`src/rtl/mul_pkg.sv`:
```
// Shared definitions for the sequential shift-add multiplier:
// FSM state encoding and the iteration-counter width helper.
package mul_pkg;

  localparam int STATE_W = 2;

  typedef enum logic [STATE_W-1:0] {
    IDLE = 2'd0,
    CALC = 2'd1,
    FIN  = 2'd2
  } state_e;

  // The counter must be able to hold the value WIDTH itself, hence WIDTH+1.
  function automatic int cnt_width(input int width);
    return $clog2(width + 1);
  endfunction

endpackage

```
`src/rtl/mul_abs_conv.sv`:
```
// Conditional two's-complement negate: y = en ? -x : x.
// Used for operand magnitudes and for applying the result sign.
module mul_abs_conv #(
  parameter int WIDTH = 8
) (
  input  logic             en,
  input  logic [WIDTH-1:0] x,
  output logic [WIDTH-1:0] y
);

  // Negating the most negative value wraps to itself, which is exactly its
  // magnitude when the result is read as unsigned.
  assign y = en ? (~x + WIDTH'(1)) : x;

endmodule

```
`src/rtl/mul_seq_nbits.sv`:
```
// Iterative shift-add multiplier, WIDTH x WIDTH -> 2*WIDTH, signed or
// unsigned per operation, one partial product per clock.
// Optional build macro MUL_SEQ_OVF_EN adds an 'ovf' output flagging a
// product that does not fit back into WIDTH bits.
module mul_seq_nbits
  import mul_pkg::*;
#(
  parameter int WIDTH = 8
) (
  input  logic               clk,
  input  logic               rst,
  input  logic               start,
  input  logic [WIDTH-1:0]   A,
  input  logic [WIDTH-1:0]   B,
  input  logic               Signed,
  output logic               busy,
  output logic               done,
  output logic [2*WIDTH-1:0] Prod
`ifdef MUL_SEQ_OVF_EN
  ,
  output logic               ovf
`endif
);

  localparam int CNT_W = cnt_width(WIDTH);
  localparam int PW    = 2 * WIDTH;

  state_e             state_q, state_d;
  logic [CNT_W-1:0]   cnt_q, cnt_d;
  logic [WIDTH-1:0]   mcand_q, mcand_d;
  logic [WIDTH-1:0]   mplr_q, mplr_d;
  logic [PW-1:0]      acc_q, acc_d;
  logic               neg_q, neg_d;
  logic [PW-1:0]      prod_q, prod_d;
  logic               done_q, done_d;

  logic [WIDTH-1:0]   a_mag, b_mag;
  logic [PW-1:0]      prod_fin;

`ifdef MUL_SEQ_OVF_EN
  logic               sgn_q, sgn_d;
  logic               ovf_q, ovf_d;
  logic [WIDTH:0]     prod_top;
`endif

  // Operand magnitudes; a negative operand is only negated for signed ops.
  mul_abs_conv #(.WIDTH(WIDTH)) u_abs_a (
    .en (Signed & A[WIDTH-1]),
    .x  (A),
    .y  (a_mag)
  );

  mul_abs_conv #(.WIDTH(WIDTH)) u_abs_b (
    .en (Signed & B[WIDTH-1]),
    .x  (B),
    .y  (b_mag)
  );

  // Re-applies the sign to the unsigned magnitude product.
  mul_abs_conv #(.WIDTH(PW)) u_sign_res (
    .en (neg_q),
    .x  (acc_q),
    .y  (prod_fin)
  );

`ifdef MUL_SEQ_OVF_EN
  // Signed result fits in WIDTH bits only if its top WIDTH+1 bits agree.
  assign prod_top = prod_fin[PW-1:WIDTH-1];
`endif

  // Next-state logic: operand capture, one shift-add step per CALC cycle,
  // sign fix-up and result publish in FIN.
  always_comb begin
    // NOTE: every variable gets a default before the case so that no path
    // leaves it unassigned, which would otherwise infer a latch.
    state_d = state_q;
    cnt_d   = cnt_q;
    mcand_d = mcand_q;
    mplr_d  = mplr_q;
    acc_d   = acc_q;
    neg_d   = neg_q;
    prod_d  = prod_q;
    done_d  = 1'b0;
`ifdef MUL_SEQ_OVF_EN
    sgn_d   = sgn_q;
    ovf_d   = ovf_q;
`endif

    case (state_q)
      IDLE: begin
        if (start) begin
          mcand_d = a_mag;
          mplr_d  = b_mag;
          neg_d   = Signed & (A[WIDTH-1] ^ B[WIDTH-1]);
          acc_d   = '0;
          cnt_d   = '0;
          state_d = CALC;
`ifdef MUL_SEQ_OVF_EN
          sgn_d   = Signed;
`endif
        end
      end

      CALC: begin
        if (mplr_q[0]) begin
          acc_d = acc_q + ({{WIDTH{1'b0}}, mcand_q} << cnt_q);
        end
        mplr_d = mplr_q >> 1;
        cnt_d  = cnt_q + CNT_W'(1);
        if (cnt_q == CNT_W'(WIDTH - 1)) begin
          state_d = FIN;
        end
      end

      FIN: begin
        prod_d  = prod_fin;
        done_d  = 1'b1;
        state_d = IDLE;
`ifdef MUL_SEQ_OVF_EN
        ovf_d   = sgn_q ? ~((&prod_top) | ~(|prod_top))
                        : (|prod_fin[PW-1:WIDTH]);
`endif
      end

      default: state_d = IDLE;
    endcase
  end

  // State register with synchronous reset that aborts any operation in flight.
  always_ff @(posedge clk) begin
    // NOTE: non-blocking assignments so every register samples the values
    // from before this edge, independent of statement order.
    if (rst) begin
      state_q <= IDLE;
      cnt_q   <= '0;
      mcand_q <= '0;
      mplr_q  <= '0;
      acc_q   <= '0;
      neg_q   <= 1'b0;
      prod_q  <= '0;
      done_q  <= 1'b0;
`ifdef MUL_SEQ_OVF_EN
      sgn_q   <= 1'b0;
      ovf_q   <= 1'b0;
`endif
    end else begin
      state_q <= state_d;
      cnt_q   <= cnt_d;
      mcand_q <= mcand_d;
      mplr_q  <= mplr_d;
      acc_q   <= acc_d;
      neg_q   <= neg_d;
      prod_q  <= prod_d;
      done_q  <= done_d;
`ifdef MUL_SEQ_OVF_EN
      sgn_q   <= sgn_d;
      ovf_q   <= ovf_d;
`endif
    end
  end

  assign busy = (state_q != IDLE);
  assign done = done_q;
  assign Prod = prod_q;
`ifdef MUL_SEQ_OVF_EN
  assign ovf  = ovf_q;
`endif

endmodule
```
`config.mk`:
```
export PLATFORM = asap7
export DESIGN_NAME = mul_seq_nbits
export DESIGN_NICKNAME = d
export VERILOG_FILES = /design/src/rtl/mul_pkg.sv /design/src/rtl/mul_abs_conv.sv /design/src/rtl/mul_seq_nbits.sv
export SDC_FILE = /design/constraint.sdc
export NUM_CORES = 1
export LEC_CHECK = 0
export ABC_CLOCK_PERIOD_IN_PS = 753
export BUFFER_PORTS_ARGS = -buffer_cell BUFx4_ASAP7_75t_R
export CAP_MARGIN = 25
export CORE_ASPECT_RATIO = 1.2
export CORE_UTILIZATION = 65
export CORNER = TC
export CTS_CLUSTER_DIAMETER = 10
export DETAILED_ROUTE_END_ITERATION = 12
export PLACE_DENSITY = 0.95
export SYNTH_ARGS = -nofsm -noshare
export SYNTH_HDL_FRONTEND = slang
export SYNTH_SLANG_ARGS = --single-unit
```
`constraint.sdc`:
```
# times in ps, capacitances in fF
create_clock -name clk -period 753 [get_ports clk]
set_input_delay 225.9 -clock clk [delete_from_list [all_inputs] [get_ports clk]]
set_output_delay 225.9 -clock clk [all_outputs]
set_load 3 [all_outputs]
```
==> summary.md, run 1 <==
| Metric | Value |
|---|---|
| Clock latency at the later pin of the worst-skew pair | `64 ps` |
| Die Height | `13.5 um` |
| Worst Hold Margin | `65.3 ps` |
| # fillers | `506` |
| ANT cells | `0` |
| Synthesized area per cell | `0.122 sq um` |
| Synth top area cells | `DFFHQNx1, OA211x2, XNOR2x2` |
| Async set-or-reset flop fraction in the synthesized netlist | `0` |
| Crit path max fanout | `20` |
| Routed M3 length | `777 um` |
| Min cycle time layout | `534 ps` |
| Core Util, Final | `0.699` |
| Yosys reg bits | `56` |
| Area of the multi-input gates | `49.3 sq um` |
| YS warnings | `1` |
| Pleak | `75.0 nW` |
| Critical path class | `reg -> reg` |
| Largest net degree at the start of global routing | `46` |
| DP HPWL | `1050 um` |
| DR pass1 iterations | `4` |
| Setup crit end kind | `flop` |
| Clock edge transition at the registers on the reported setup and hold paths | `31 ps` |
| MaxCap Viol Count | `0` |
| Final Slew Violations | `0` |
| Final Hold Fails | `0` |
| Post-route insts no fill | `680` |
| Family with the most delay on the worst path | `compound AO/OA/AOI/OAI gates` |
| Commonest register cell after synthesis | `DFFHQNx1` |
| Sequential Area | `16.3 sq um` |
| CTS tree | `built` |
| Post-CTS setup buffers | `0` |
| Placed inst area | `74.6 sq um` |
| Hold-fix buffers at CTS | `0` |
| Vias per cell | `7.78` |
| Port bufs | `37` |
| Share of layout cells above drive strength 1 | `0.416` |
| Mapped Cells | `592` |
| Gr ovfl total | `0` |
| Top-count cell post-synth | `INVx1` |
| Total power draw | `0.195 mW` |
| CTS H-tree depth | `2` |
| Power density cells | `2570 nW/um^2` |
| CP max stage cell | `DFFHQNx1` |
| Initial Utilization | `0.665` |
| IO Pins | `38` |
| DIE AREA | `157 sq um` |
| Die width | `11.6 um` |
| Antenna viol nets, final | `0` |
| FF-to-FF setup slack | `219 ps` |
| Peak VDD IR | `1120 uV` |
| Post-synth top cells | `INVx1, DFFHQNx1, OA211x2` |
| Slew @ Worst Pin | `266 ps` |
| CP Cell Sequence | `INVx2 > OA211x2 > OA221x2 > NAND2x2 > XNOR2x2 > NOR2x1 > AND4x1 > AO21x1 > AND4x1 > OA31x2` |
| Post-route cell area | `75.7 sq um` |
| Final setup violating endpoints | `0` |
| Register area share after synthesis | `0.226` |
| Fin crit share | `0.710` |
| Routed WL | `1350 um` |
| Drt first-iter violations | `145` |
| Layout net count | `615` |
| Post-route setup TNS | `0 ps` |
| Placed instance count | `672` |
| Cell Rows | `42` |
| M4 WL | `110 um` |
| RSZ-0062 raised after global routing | `no` |
| CTS Buf Count | `5` |
| WL M2 | `428 um` |
| Synth area leader | `DFFHQNx1` |
| Syn-to-layout area delta | `4.99%` |
| Clock sinks | `56` |
| Residual DRC count | `0` |
| Wire length per cell | `1.99 um` |
| Clk_skew | `5.00 ps` |
| Run status | `complete, no violations` |
| Total GRT Usage | `0.106` |
| Startpoint class of the critical path | `flop` |
| Post-synth net total | `612` |
| Distinct cells, synth | `52` |
| Vias in the first global route | `4970` |
| Mapped Area | `72.1 sq um` |
| Min-delay worst type | `reg -> reg` |
| Deepest clock path buffer count | `2` |
| Top Metal Used | `M5` |
| Req. time, crit path | `803 ps` |
| Post-CTS resize count | `0` |
| Max_slew headroom | `0.169` |
| Core Box Area | `108 sq um` |
| Area share of the largest cell type after synthesis | `0.226` |
| Fmax | `1870 MHz` |
| WP buf/inv | `1` |
| Data arrival, critical path | `585 ps` |
| Routed vias | `5292` |
| First-pass GRT wire length | `2220 um` |
| Setup slack at placement | `226 ps` |
| Clk root buf | `BUFx4` |
| Crit path top cell by count | `AND4x1` |
| Placer Congestion | `0.635` |
| Final worst-path setup slack | `219 ps` |
| Max stage delay on crit path | `116 ps` |
==> state kept, by name, indices dropped and copies added, names as in the netlist <==
register / count
mcand_q: 8
neg_q: 1
done: 1
mplr_q: 8
state_q: 2
cnt_q: 4
Prod: 16
acc_q: 16
==> final timing paths <==
path | startpoint | to | cells after the start
setup / recovery | cnt_q[0]$_SDFFE_PP0P_ | acc_q[13]$_SDFFE_PP0P_ | 10
hold / removal | mplr_q[0]$_SDFFE_PP0P_ | mplr_q[0]$_SDFFE_PP0P_ | 1
setup reg to reg | cnt_q[0]$_SDFFE_PP0P_ | acc_q[13]$_SDFFE_PP0P_ | 10
hold reg to reg | mplr_q[0]$_SDFFE_PP0P_ | mplr_q[0]$_SDFFE_PP0P_ | 1
==> kinds of logic (layout without fill, tap and decap cells) <==
kind of cell | count (synthesis) | after routing | share of synthesized area
simple gates | 190 | 190 | 0.248
flops | 56 | 56 | 0.226
fa+ha+maj | 11 | 11 | 0.0200
xor+xnor | 46 | 46 | 0.103
compound gates | 185 | 185 | 0.312
buf+inv | 104 | 108 | 0.0906
==> report_power, final <==
group	switching (mW)	total [mW]	leakage, nW	internal [mW]
Sequential	0.00489	0.0959	12.4	0.0910
Clock	0.0303	0.0503	1.11	0.0200
Combinational	0.0248	0.0486	61.5	0.0237
Total	0.0600	0.195	75.0	0.135
==> worst reg2reg max path: cells and delay by family, from the launching register on <==
family / cells / stage delay (ps)
and+or+nand+nor: 4 / 117
xor gates and xnor gates: 1 / 42
AOI/OAI and AO/OA: 4 / 181
DFF: 1 / 116
buffers and inverters: 1 / 69
==> placed cells by master (no fill, tap or decap), types with 2 or more instances in the layout <==
cell      Yosys  final
AND2x2       25     25
AND3x1       31     31
AND4x1        9      9
AND5x1        2      2
AO211x2       8      8
AO21x1       41     41
AO21x2        2      2
AO221x1       6      6
AO22x1        3      3
AO32x1        4      4
AOI211x1      7      7
AOI21x1       9      9
AOI22x1       6      6
BUFx4         0     42
DFFHQNx1     56     56
INVx1        61     61
MAJx2        11     11
NAND2x1      26     26
NAND2x2       2      2
NOR2x1       33     33
NOR2x2        2      2
NOR3x1        2      2
OA211x2      43     43
OA21x2       29     29
OA22x2        2      2
OA31x2        2      2
OAI21x1      11     11
OAI22x1       6      6
OR2x2        18     18
OR3x1        27     27
OR4x1         6      6
XNOR2x2      29     29
XOR2x2       16     16
==> area by class of cell <==
cell class | instances | share of cell area
Multi-Input combinational cell | 432 | 0.650
Sequential cell | 56 | 0.216
Clock inverter | 1 | 0.00424
Timing Repair Buffer | 37 | 0.0499
Tap cell | 84 | 0.0324
Inverter | 63 | 0.0370
Clock buffer | 7 | 0.0104
==> metal layers <==
metal  global-route usage  vias to the layer above
M3                  0.255                      267
M5                 0.0273                        0
M4                 0.0242                       29
M2                  0.202                     2908
M6                      0                        0
M7                      0                        -
M1                      -                     2088
Note: power is estimated with default switching activity, not from simulation.
==> run 2: changes to the inputs <==
--- a/config.mk
+++ b/config.mk
@@ -5,15 +5,15 @@
 export SDC_FILE = /design/constraint.sdc
 export NUM_CORES = 1
 export LEC_CHECK = 0
-export ABC_CLOCK_PERIOD_IN_PS = 753
+export ABC_CLOCK_PERIOD_IN_PS = 438
 export BUFFER_PORTS_ARGS = -buffer_cell BUFx4_ASAP7_75t_R
 export CAP_MARGIN = 25
 export CORE_ASPECT_RATIO = 1.2
-export CORE_UTILIZATION = 65
+export CORE_UTILIZATION = 56
 export CORNER = TC
 export CTS_CLUSTER_DIAMETER = 10
 export DETAILED_ROUTE_END_ITERATION = 12
-export PLACE_DENSITY = 0.95
+export PLACE_DENSITY = 0.89
 export SYNTH_ARGS = -nofsm -noshare
 export SYNTH_HDL_FRONTEND = slang
 export SYNTH_SLANG_ARGS = --single-unit
==> constraint.sdc (replaced) <==
# times in ps, capacitances in fF
create_clock -name clk -period 438 [get_ports clk]
set_input_delay 131.4 -clock clk [delete_from_list [all_inputs] [get_ports clk]]
set_output_delay 131.4 -clock clk [all_outputs]
set_load 3 [all_outputs]
==> run 2 against run 1 <==
Effect of this change: critical path type unchanged; largest cell class unchanged; sequential share of layout area down 0.71 points; sequential power rose by 69%; hold slack lost 2.1 ps; global-route usage is 1.3 points lower; sequential cell count unchanged; cell count rose by 4.6%.
==> summary.md, run 2 (synthesis results as in run 1) <==
| Metric | Value |
|---|---|
| Cell Rows | `45` |
| Slew @ Worst Pin | `155 ps` |
| Port bufs | `37` |
| Routed M3 length | `774 um` |
| Syn-to-layout area delta | `8.59%` |
| Clock latency at the later pin of the worst-skew pair | `63 ps` |
| Vias per cell | `7.49` |
| MaxCap Viol Count | `0` |
| Fmax | `2370 MHz` |
| Commonest non-fill, non-tap cell in the layout | `INVx1` |
| Setup crit end kind | `flop` |
| Final Hold Fails | `0` |
| Internal Pwr Total | `0.233 mW` |
| Power density cells | `4350 nW/um^2` |
| Combinational Power Share | `0.264` |
| Most frequent cells in the layout | `INVx1, DFFHQNx1, OA211x2` |
| Total power draw | `0.340 mW` |
| Reg2reg end | `acc_q[11]$_SDFFE_PP0P_` |
| Min cycle time layout | `423 ps` |
| Setup slack at placement | `8.64 ps` |
| Core Box Area | `125 sq um` |
| Initial Utilization | `0.575` |
| # fillers | `588` |
| Layout net count | `640` |
| Total GRT Usage | `0.0931` |
| Req. time, crit path | `491 ps` |
| Clk root buf | `BUFx4` |
| Largest net degree at the start of global routing | `29` |
| DP HPWL | `1070 um` |
| DR pass1 iterations | `6` |
| CTS Buf Count | `5` |
| ANT cells | `0` |
| Sw Share | `0.314` |
| Peak VDD IR | `2190 uV` |
| Placed inst area | `77.1 sq um` |
| Vias in the first global route | `5052` |
| Gr ovfl total | `0` |
| CTS tree | `built` |
| Share of layout cells above drive strength 1 | `0.441` |
| Wire length per cell | `1.91 um` |
| Clock edge transition at the registers on the reported setup and hold paths | `34 ps` |
| First-pass GRT wire length | `2240 um` |
| Worst Reg-to-Reg Cells | `12` |
| Clk_skew | `4.90 ps` |
| Post-route insts no fill | `711` |
| Die width | `12.4 um` |
| Data arrival, critical path | `476 ps` |
| Clock share of power | `0.261` |
| Worst Hold Margin | `63.2 ps` |
| Post-route setup TNS | `0 ps` |
| Placer Congestion | `0.597` |
| Antenna viol nets, final | `0` |
| RSZ-0062 raised after global routing | `no` |
| Pleak | `80.2 nW` |
| CTS H-tree depth | `2` |
| Residual DRC count | `0` |
| Die Height | `14.4 um` |
| IO Pins | `38` |
| Clock sinks | `56` |
| Crit path max fanout | `22` |
| Hold depth | `1` |
| DIE AREA | `178 sq um` |
| Hold path endpoint | `mplr_q[0]$_SDFFE_PP0P_` |
| Fin crit share | `0.965` |
| FF-to-FF setup slack | `15 ps` |
| Startpoint class of the critical path | `flop` |
| Deepest clock path buffer count | `2` |
| Hold Startpoint | `mplr_q[0]$_SDFFE_PP0P_` |
| P_sw | `0.107 mW` |
| Routed vias | `5324` |
| Run status | `complete, no violations` |
| Placed instance count | `703` |
| Sequential power share | `0.475` |
| Final setup violating endpoints | `0` |
| Routed WL | `1360 um` |
| Core Util, Final | `0.625` |
| Critical path class | `reg -> reg` |
| M4 WL | `126 um` |
| Post-route cell area | `78.3 sq um` |
| WL M2 | `439 um` |
| Drt first-iter violations | `143` |
| Max_slew headroom | `0.516` |
| Final worst-path setup slack | `15.4 ps` |
| Min-delay worst type | `reg -> reg` |
| Final Slew Violations | `0` |
| Start of the worst register-to-register path | `cnt_q[1]$_SDFFE_PP0P_` |
[run 2: cell count changes in the layout (fill, tap and decap cells not counted)]
cell	delta
INVx3	+2
BUFx2	-1
BUFx6f	+3
BUFx3	+22
CKINVDCx6p67	+1
INVx2	-1
AO21x2	+1
CKINVDCx5p33	-1
AO21x1	-1
[run 2: power by group through the flow]
stage | sequential, mW | clock (mW) | combinational (mW)
final | 0.162 | 0.0890 | 0.0897
after global routing | 0.162 | 0.0939 | 0.0932
after CTS | 0.162 | 0.0890 | 0.0892
after detailed placement | 0.168 | 0 | 0.0890
after global placement | 0.168 | 0 | 0.0876
after floorplan | 0.167 | 0 | 0.0778
[run 2: worst max-delay path, stage by stage (launching register included)]
cell and delay (ps):
DFFHQNx1 63, BUFx6f 32, INVx3 23, OR5x2 63, OR2x2 28, AO22x1 33, AO31x2 27, AND5x2 29
NOR2x2 13, AO21x2 30, BUFx3 23, AND4x1 30, OR4x2 18
[run 2: worst max path at each step]
stage / from / endpoint / slack, ps
global placement: cnt_q[0]$_SDFFE_PP0P_ / acc_q[11]$_SDFFE_PP0P_ / 16
global route: cnt_q[1]$_SDFFE_PP0P_ / acc_q[11]$_SDFFE_PP0P_ / 6
finish: cnt_q[1]$_SDFFE_PP0P_ / acc_q[11]$_SDFFE_PP0P_ / 15
floorplan: cnt_q[1]$_SDFFE_PP0P_ / acc_q[13]$_SDFFE_PP0P_ / 29
detailed placement: cnt_q[0]$_SDFFE_PP0P_ / acc_q[11]$_SDFFE_PP0P_ / 9
CTS: cnt_q[0]$_SDFFE_PP0P_ / acc_q[11]$_SDFFE_PP0P_ / 5
[run 2: layout make-up]
class | count | area [sq um] | share of cell area
Multi-Input combinational cell | 432 | 49.3 | 0.629
Sequential cell | 56 | 16.3 | 0.209
Tap cell | 90 | 2.62 | 0.0335
Clock inverter | 2 | 0.423 | 0.00540
Timing Repair Buffer | 62 | 6.14 | 0.0784
Clock buffer | 6 | 0.714 | 0.00912
Inverter | 63 | 2.81 | 0.0359
[run 2: per-layer routing]
metal / share of wire / vias to the layer above / global-route usage
M7: 0 / - / 0
M6: 0 / 0 / 0
M5: 0.010 / 0 / 0.0137
M4: 0.093 / 17 / 0.0214
M3: 0.57 / 285 / 0.222
M2: 0.32 / 2885 / 0.185
M1: - / 2137 / -
[run 2: what timing repair did]
action / 4_1_cts / 5_1_grt
hold buffers: 0 / 0
setup buffers: 0 / 0
resized for setup: 0 / 4
setup endpoints to repair: 0 / 1
==> run 3: changes to the inputs <==
--- a/config.mk
+++ b/config.mk
@@ -6,14 +6,14 @@
 export NUM_CORES = 1
 export LEC_CHECK = 0
 export ABC_CLOCK_PERIOD_IN_PS = 438
-export BUFFER_PORTS_ARGS = -buffer_cell BUFx4_ASAP7_75t_R
 export CAP_MARGIN = 25
 export CORE_ASPECT_RATIO = 1.2
-export CORE_UTILIZATION = 56
+export CORE_UTILIZATION = 58
 export CORNER = TC
 export CTS_CLUSTER_DIAMETER = 10
 export DETAILED_ROUTE_END_ITERATION = 12
-export PLACE_DENSITY = 0.89
+export DONT_BUFFER_PORTS = 1
+export PLACE_DENSITY = 0.88
 export SYNTH_ARGS = -nofsm -noshare
 export SYNTH_HDL_FRONTEND = slang
 export SYNTH_SLANG_ARGS = --single-unit
==> run 3 against run 2 <==
Effect of this change: cell area down 5.5%; wire length up 0.66%; critical path depth down 1; sequential share of layout area up 1.2 points; clock skew up 0.072 ps; worst setup slack worse by 8.0 ps; combinational power down 9.6%; sequential power about the same; hold slack better by 1.5 ps; die area down 2.9%; largest power group unchanged; fmax down 1.9%.
==> summary.md, run 3 (synthesis results as in run 1) <==
| Metric | Value |
|---|---|
| RSZ-0062 raised after global routing | `no` |
| Gr ovfl total | `0` |
| Deepest clock path buffer count | `2` |
| Req. time, crit path | `499 ps` |
| ANT cells | `0` |
| Area of the multi-input gates | `49.3 sq um` |
| Clk root buf | `BUFx4` |
| Final Hold Fails | `0` |
| Post-route setup TNS | `0 ps` |
| Syn-to-layout area delta | `2.57%` |
| Clock edge transition at the registers on the reported setup and hold paths | `33 ps` |
| DP HPWL | `1070 um` |
| Crit path max fanout | `24` |
| Routed WL | `1360 um` |
| Peak VDD IR | `2120 uV` |
| Vias in the first global route | `4979` |
| Total GRT Usage | `0.0976` |
| Final worst-path setup slack | `7.35 ps` |
| Min cycle time layout | `431 ps` |
| Max_slew headroom | `0.498` |
| Vias per cell | `7.73` |
| Clk_skew | `4.97 ps` |
| Initial Utilization | `0.598` |
| Data arrival, critical path | `491 ps` |
| Drt first-iter violations | `115` |
| Min-delay worst type | `reg -> reg` |
| # fillers | `600` |
| First-pass GRT wire length | `2220 um` |
| Final Slew Violations | `0` |
| Layout net count | `597` |
| Power density cells | `4440 nW/um^2` |
| Die width | `12.2 um` |
| Routed vias | `5147` |
| Clock latency at the later pin of the worst-skew pair | `63 ps` |
| Run status | `complete, no violations` |
| Commonest non-fill, non-tap cell in the layout | `INVx1` |
| Pleak | `72.9 nW` |
| Final setup violating endpoints | `0` |
| Setup slack at placement | `3.86 ps` |
| CTS tree | `built` |
| Core Box Area | `121 sq um` |
| Share of layout cells above drive strength 1 | `0.400` |
| CTS Buf Count | `5` |
| Critical path class | `reg -> reg` |
| Setup crit end kind | `flop` |
| Clock sinks | `56` |
| Startpoint class of the critical path | `flop` |
| DR pass1 iterations | `4` |
| Sequential Area | `16.3 sq um` |
| Die Height | `14.2 um` |
| Fin crit share | `0.983` |
| Largest net degree at the start of global routing | `26` |
| Antenna viol nets, final | `0` |
| Residual DRC count | `0` |
| Cell Rows | `44` |
| IO Pins | `38` |
| Slew @ Worst Pin | `161 ps` |
| MaxCap Viol Count | `0` |
| Port bufs | `0` |
| DIE AREA | `173 sq um` |
| CTS H-tree depth | `2` |
| Placer Congestion | `0.601` |
| Fmax | `2320 MHz` |
| Wire length per cell | `2.05 um` |
| Most frequent cells in the layout | `INVx1, DFFHQNx1, OA211x2` |
==> run 3: changes by cell type in the layout (fill, tap and decap cells not counted) <==
cell,previous run,this run
BUFx6f,3,4
BUFx2,0,1
BUFx3,22,15
INVx3,3,1
CKINVDCx6p67,1,0
INVx2,0,1
BUFx4,42,5
CKINVDCx5p33,0,1
==> run 3: final cells by class <==
type / count / area share
Multi-Input combinational cell: 432 / 0.666
Sequential cell: 56 / 0.221
Inverter: 63 / 0.0378
Tap cell: 88 / 0.0347
Timing Repair Buffer: 19 / 0.0256
Clock buffer: 7 / 0.0106
Clock inverter: 1 / 0.00434
==> run 3: critical path: stages (launching register included) <==
cell	delay [ps]
DFFHQNx1	58
BUFx6f	33
NAND2x1	21
OA211x2	42
AO221x1	51
AND2x4	33
NOR2x2	12
AND5x2	45
NOR2x2	19
AO21x2	39
AND5x1	31
OR4x2	42
==> run 3: metal layers <==
metal / vias to the layer above / routed length [um] / global-route usage
M1: 2052 / - / -
M2: 2808 / 452 / 0.184
M3: 270 / 764 / 0.237
M4: 17 / 129 / 0.0280
M5: 0 / 18 / 0.0161
M6: 0 / 0 / 0
M7: - / 0 / 0
==> run 3: path summary, 6_finish.rpt <==
kind / from / cells after the start / slack (ps) / endpoint
max: cnt_q[1]$_SDFFE_PP0P_ / 11 / 7 / acc_q[11]$_SDFFE_PP0P_
min reg2reg: mplr_q[0]$_SDFFE_PP0P_ / 1 / 65 / mplr_q[0]$_SDFFE_PP0P_
min: mplr_q[0]$_SDFFE_PP0P_ / 1 / 65 / mplr_q[0]$_SDFFE_PP0P_
max reg2reg: cnt_q[1]$_SDFFE_PP0P_ / 11 / 7 / acc_q[11]$_SDFFE_PP0P_
==> run 3: power by group <==
part	total (mW)	switching [mW]	leakage, nW	internal [mW]
logic	0.0811	0.0425	59.4	0.0385
registers	0.161	0.00502	12.4	0.156
clock network	0.0859	0.0515	1.11	0.0344
==> run 3: metrics by stage <==
| stage | cells | hold WS, ps | util | total power [mW] | area (sq um) |
|---|---|---|---|---|---|
| detailed placement | 658 | 64.6 | 0.604 | 0.249 | 72.8 |
| global route | 666 | 64.1 | 0.613 | 0.337 | 74.0 |
| floorplan | 592 | 61.1 | - | 0.245 | 72.1 |
| global placement | 658 | 63.6 | 0.604 | 0.247 | 72.8 |
| CTS | 666 | 62.2 | 0.613 | 0.329 | 73.9 |
| finish | 666 | 64.7 | 0.613 | 0.329 | 74.0 |
==> run 3: what timing repair did <==
action / 4_1_cts / 5_1_grt
endpoints found under the setup margin: 0 / 2
hold buffers: 0 / 0
setup buffers: 0 / 0
gates resized for setup: 0 / 1
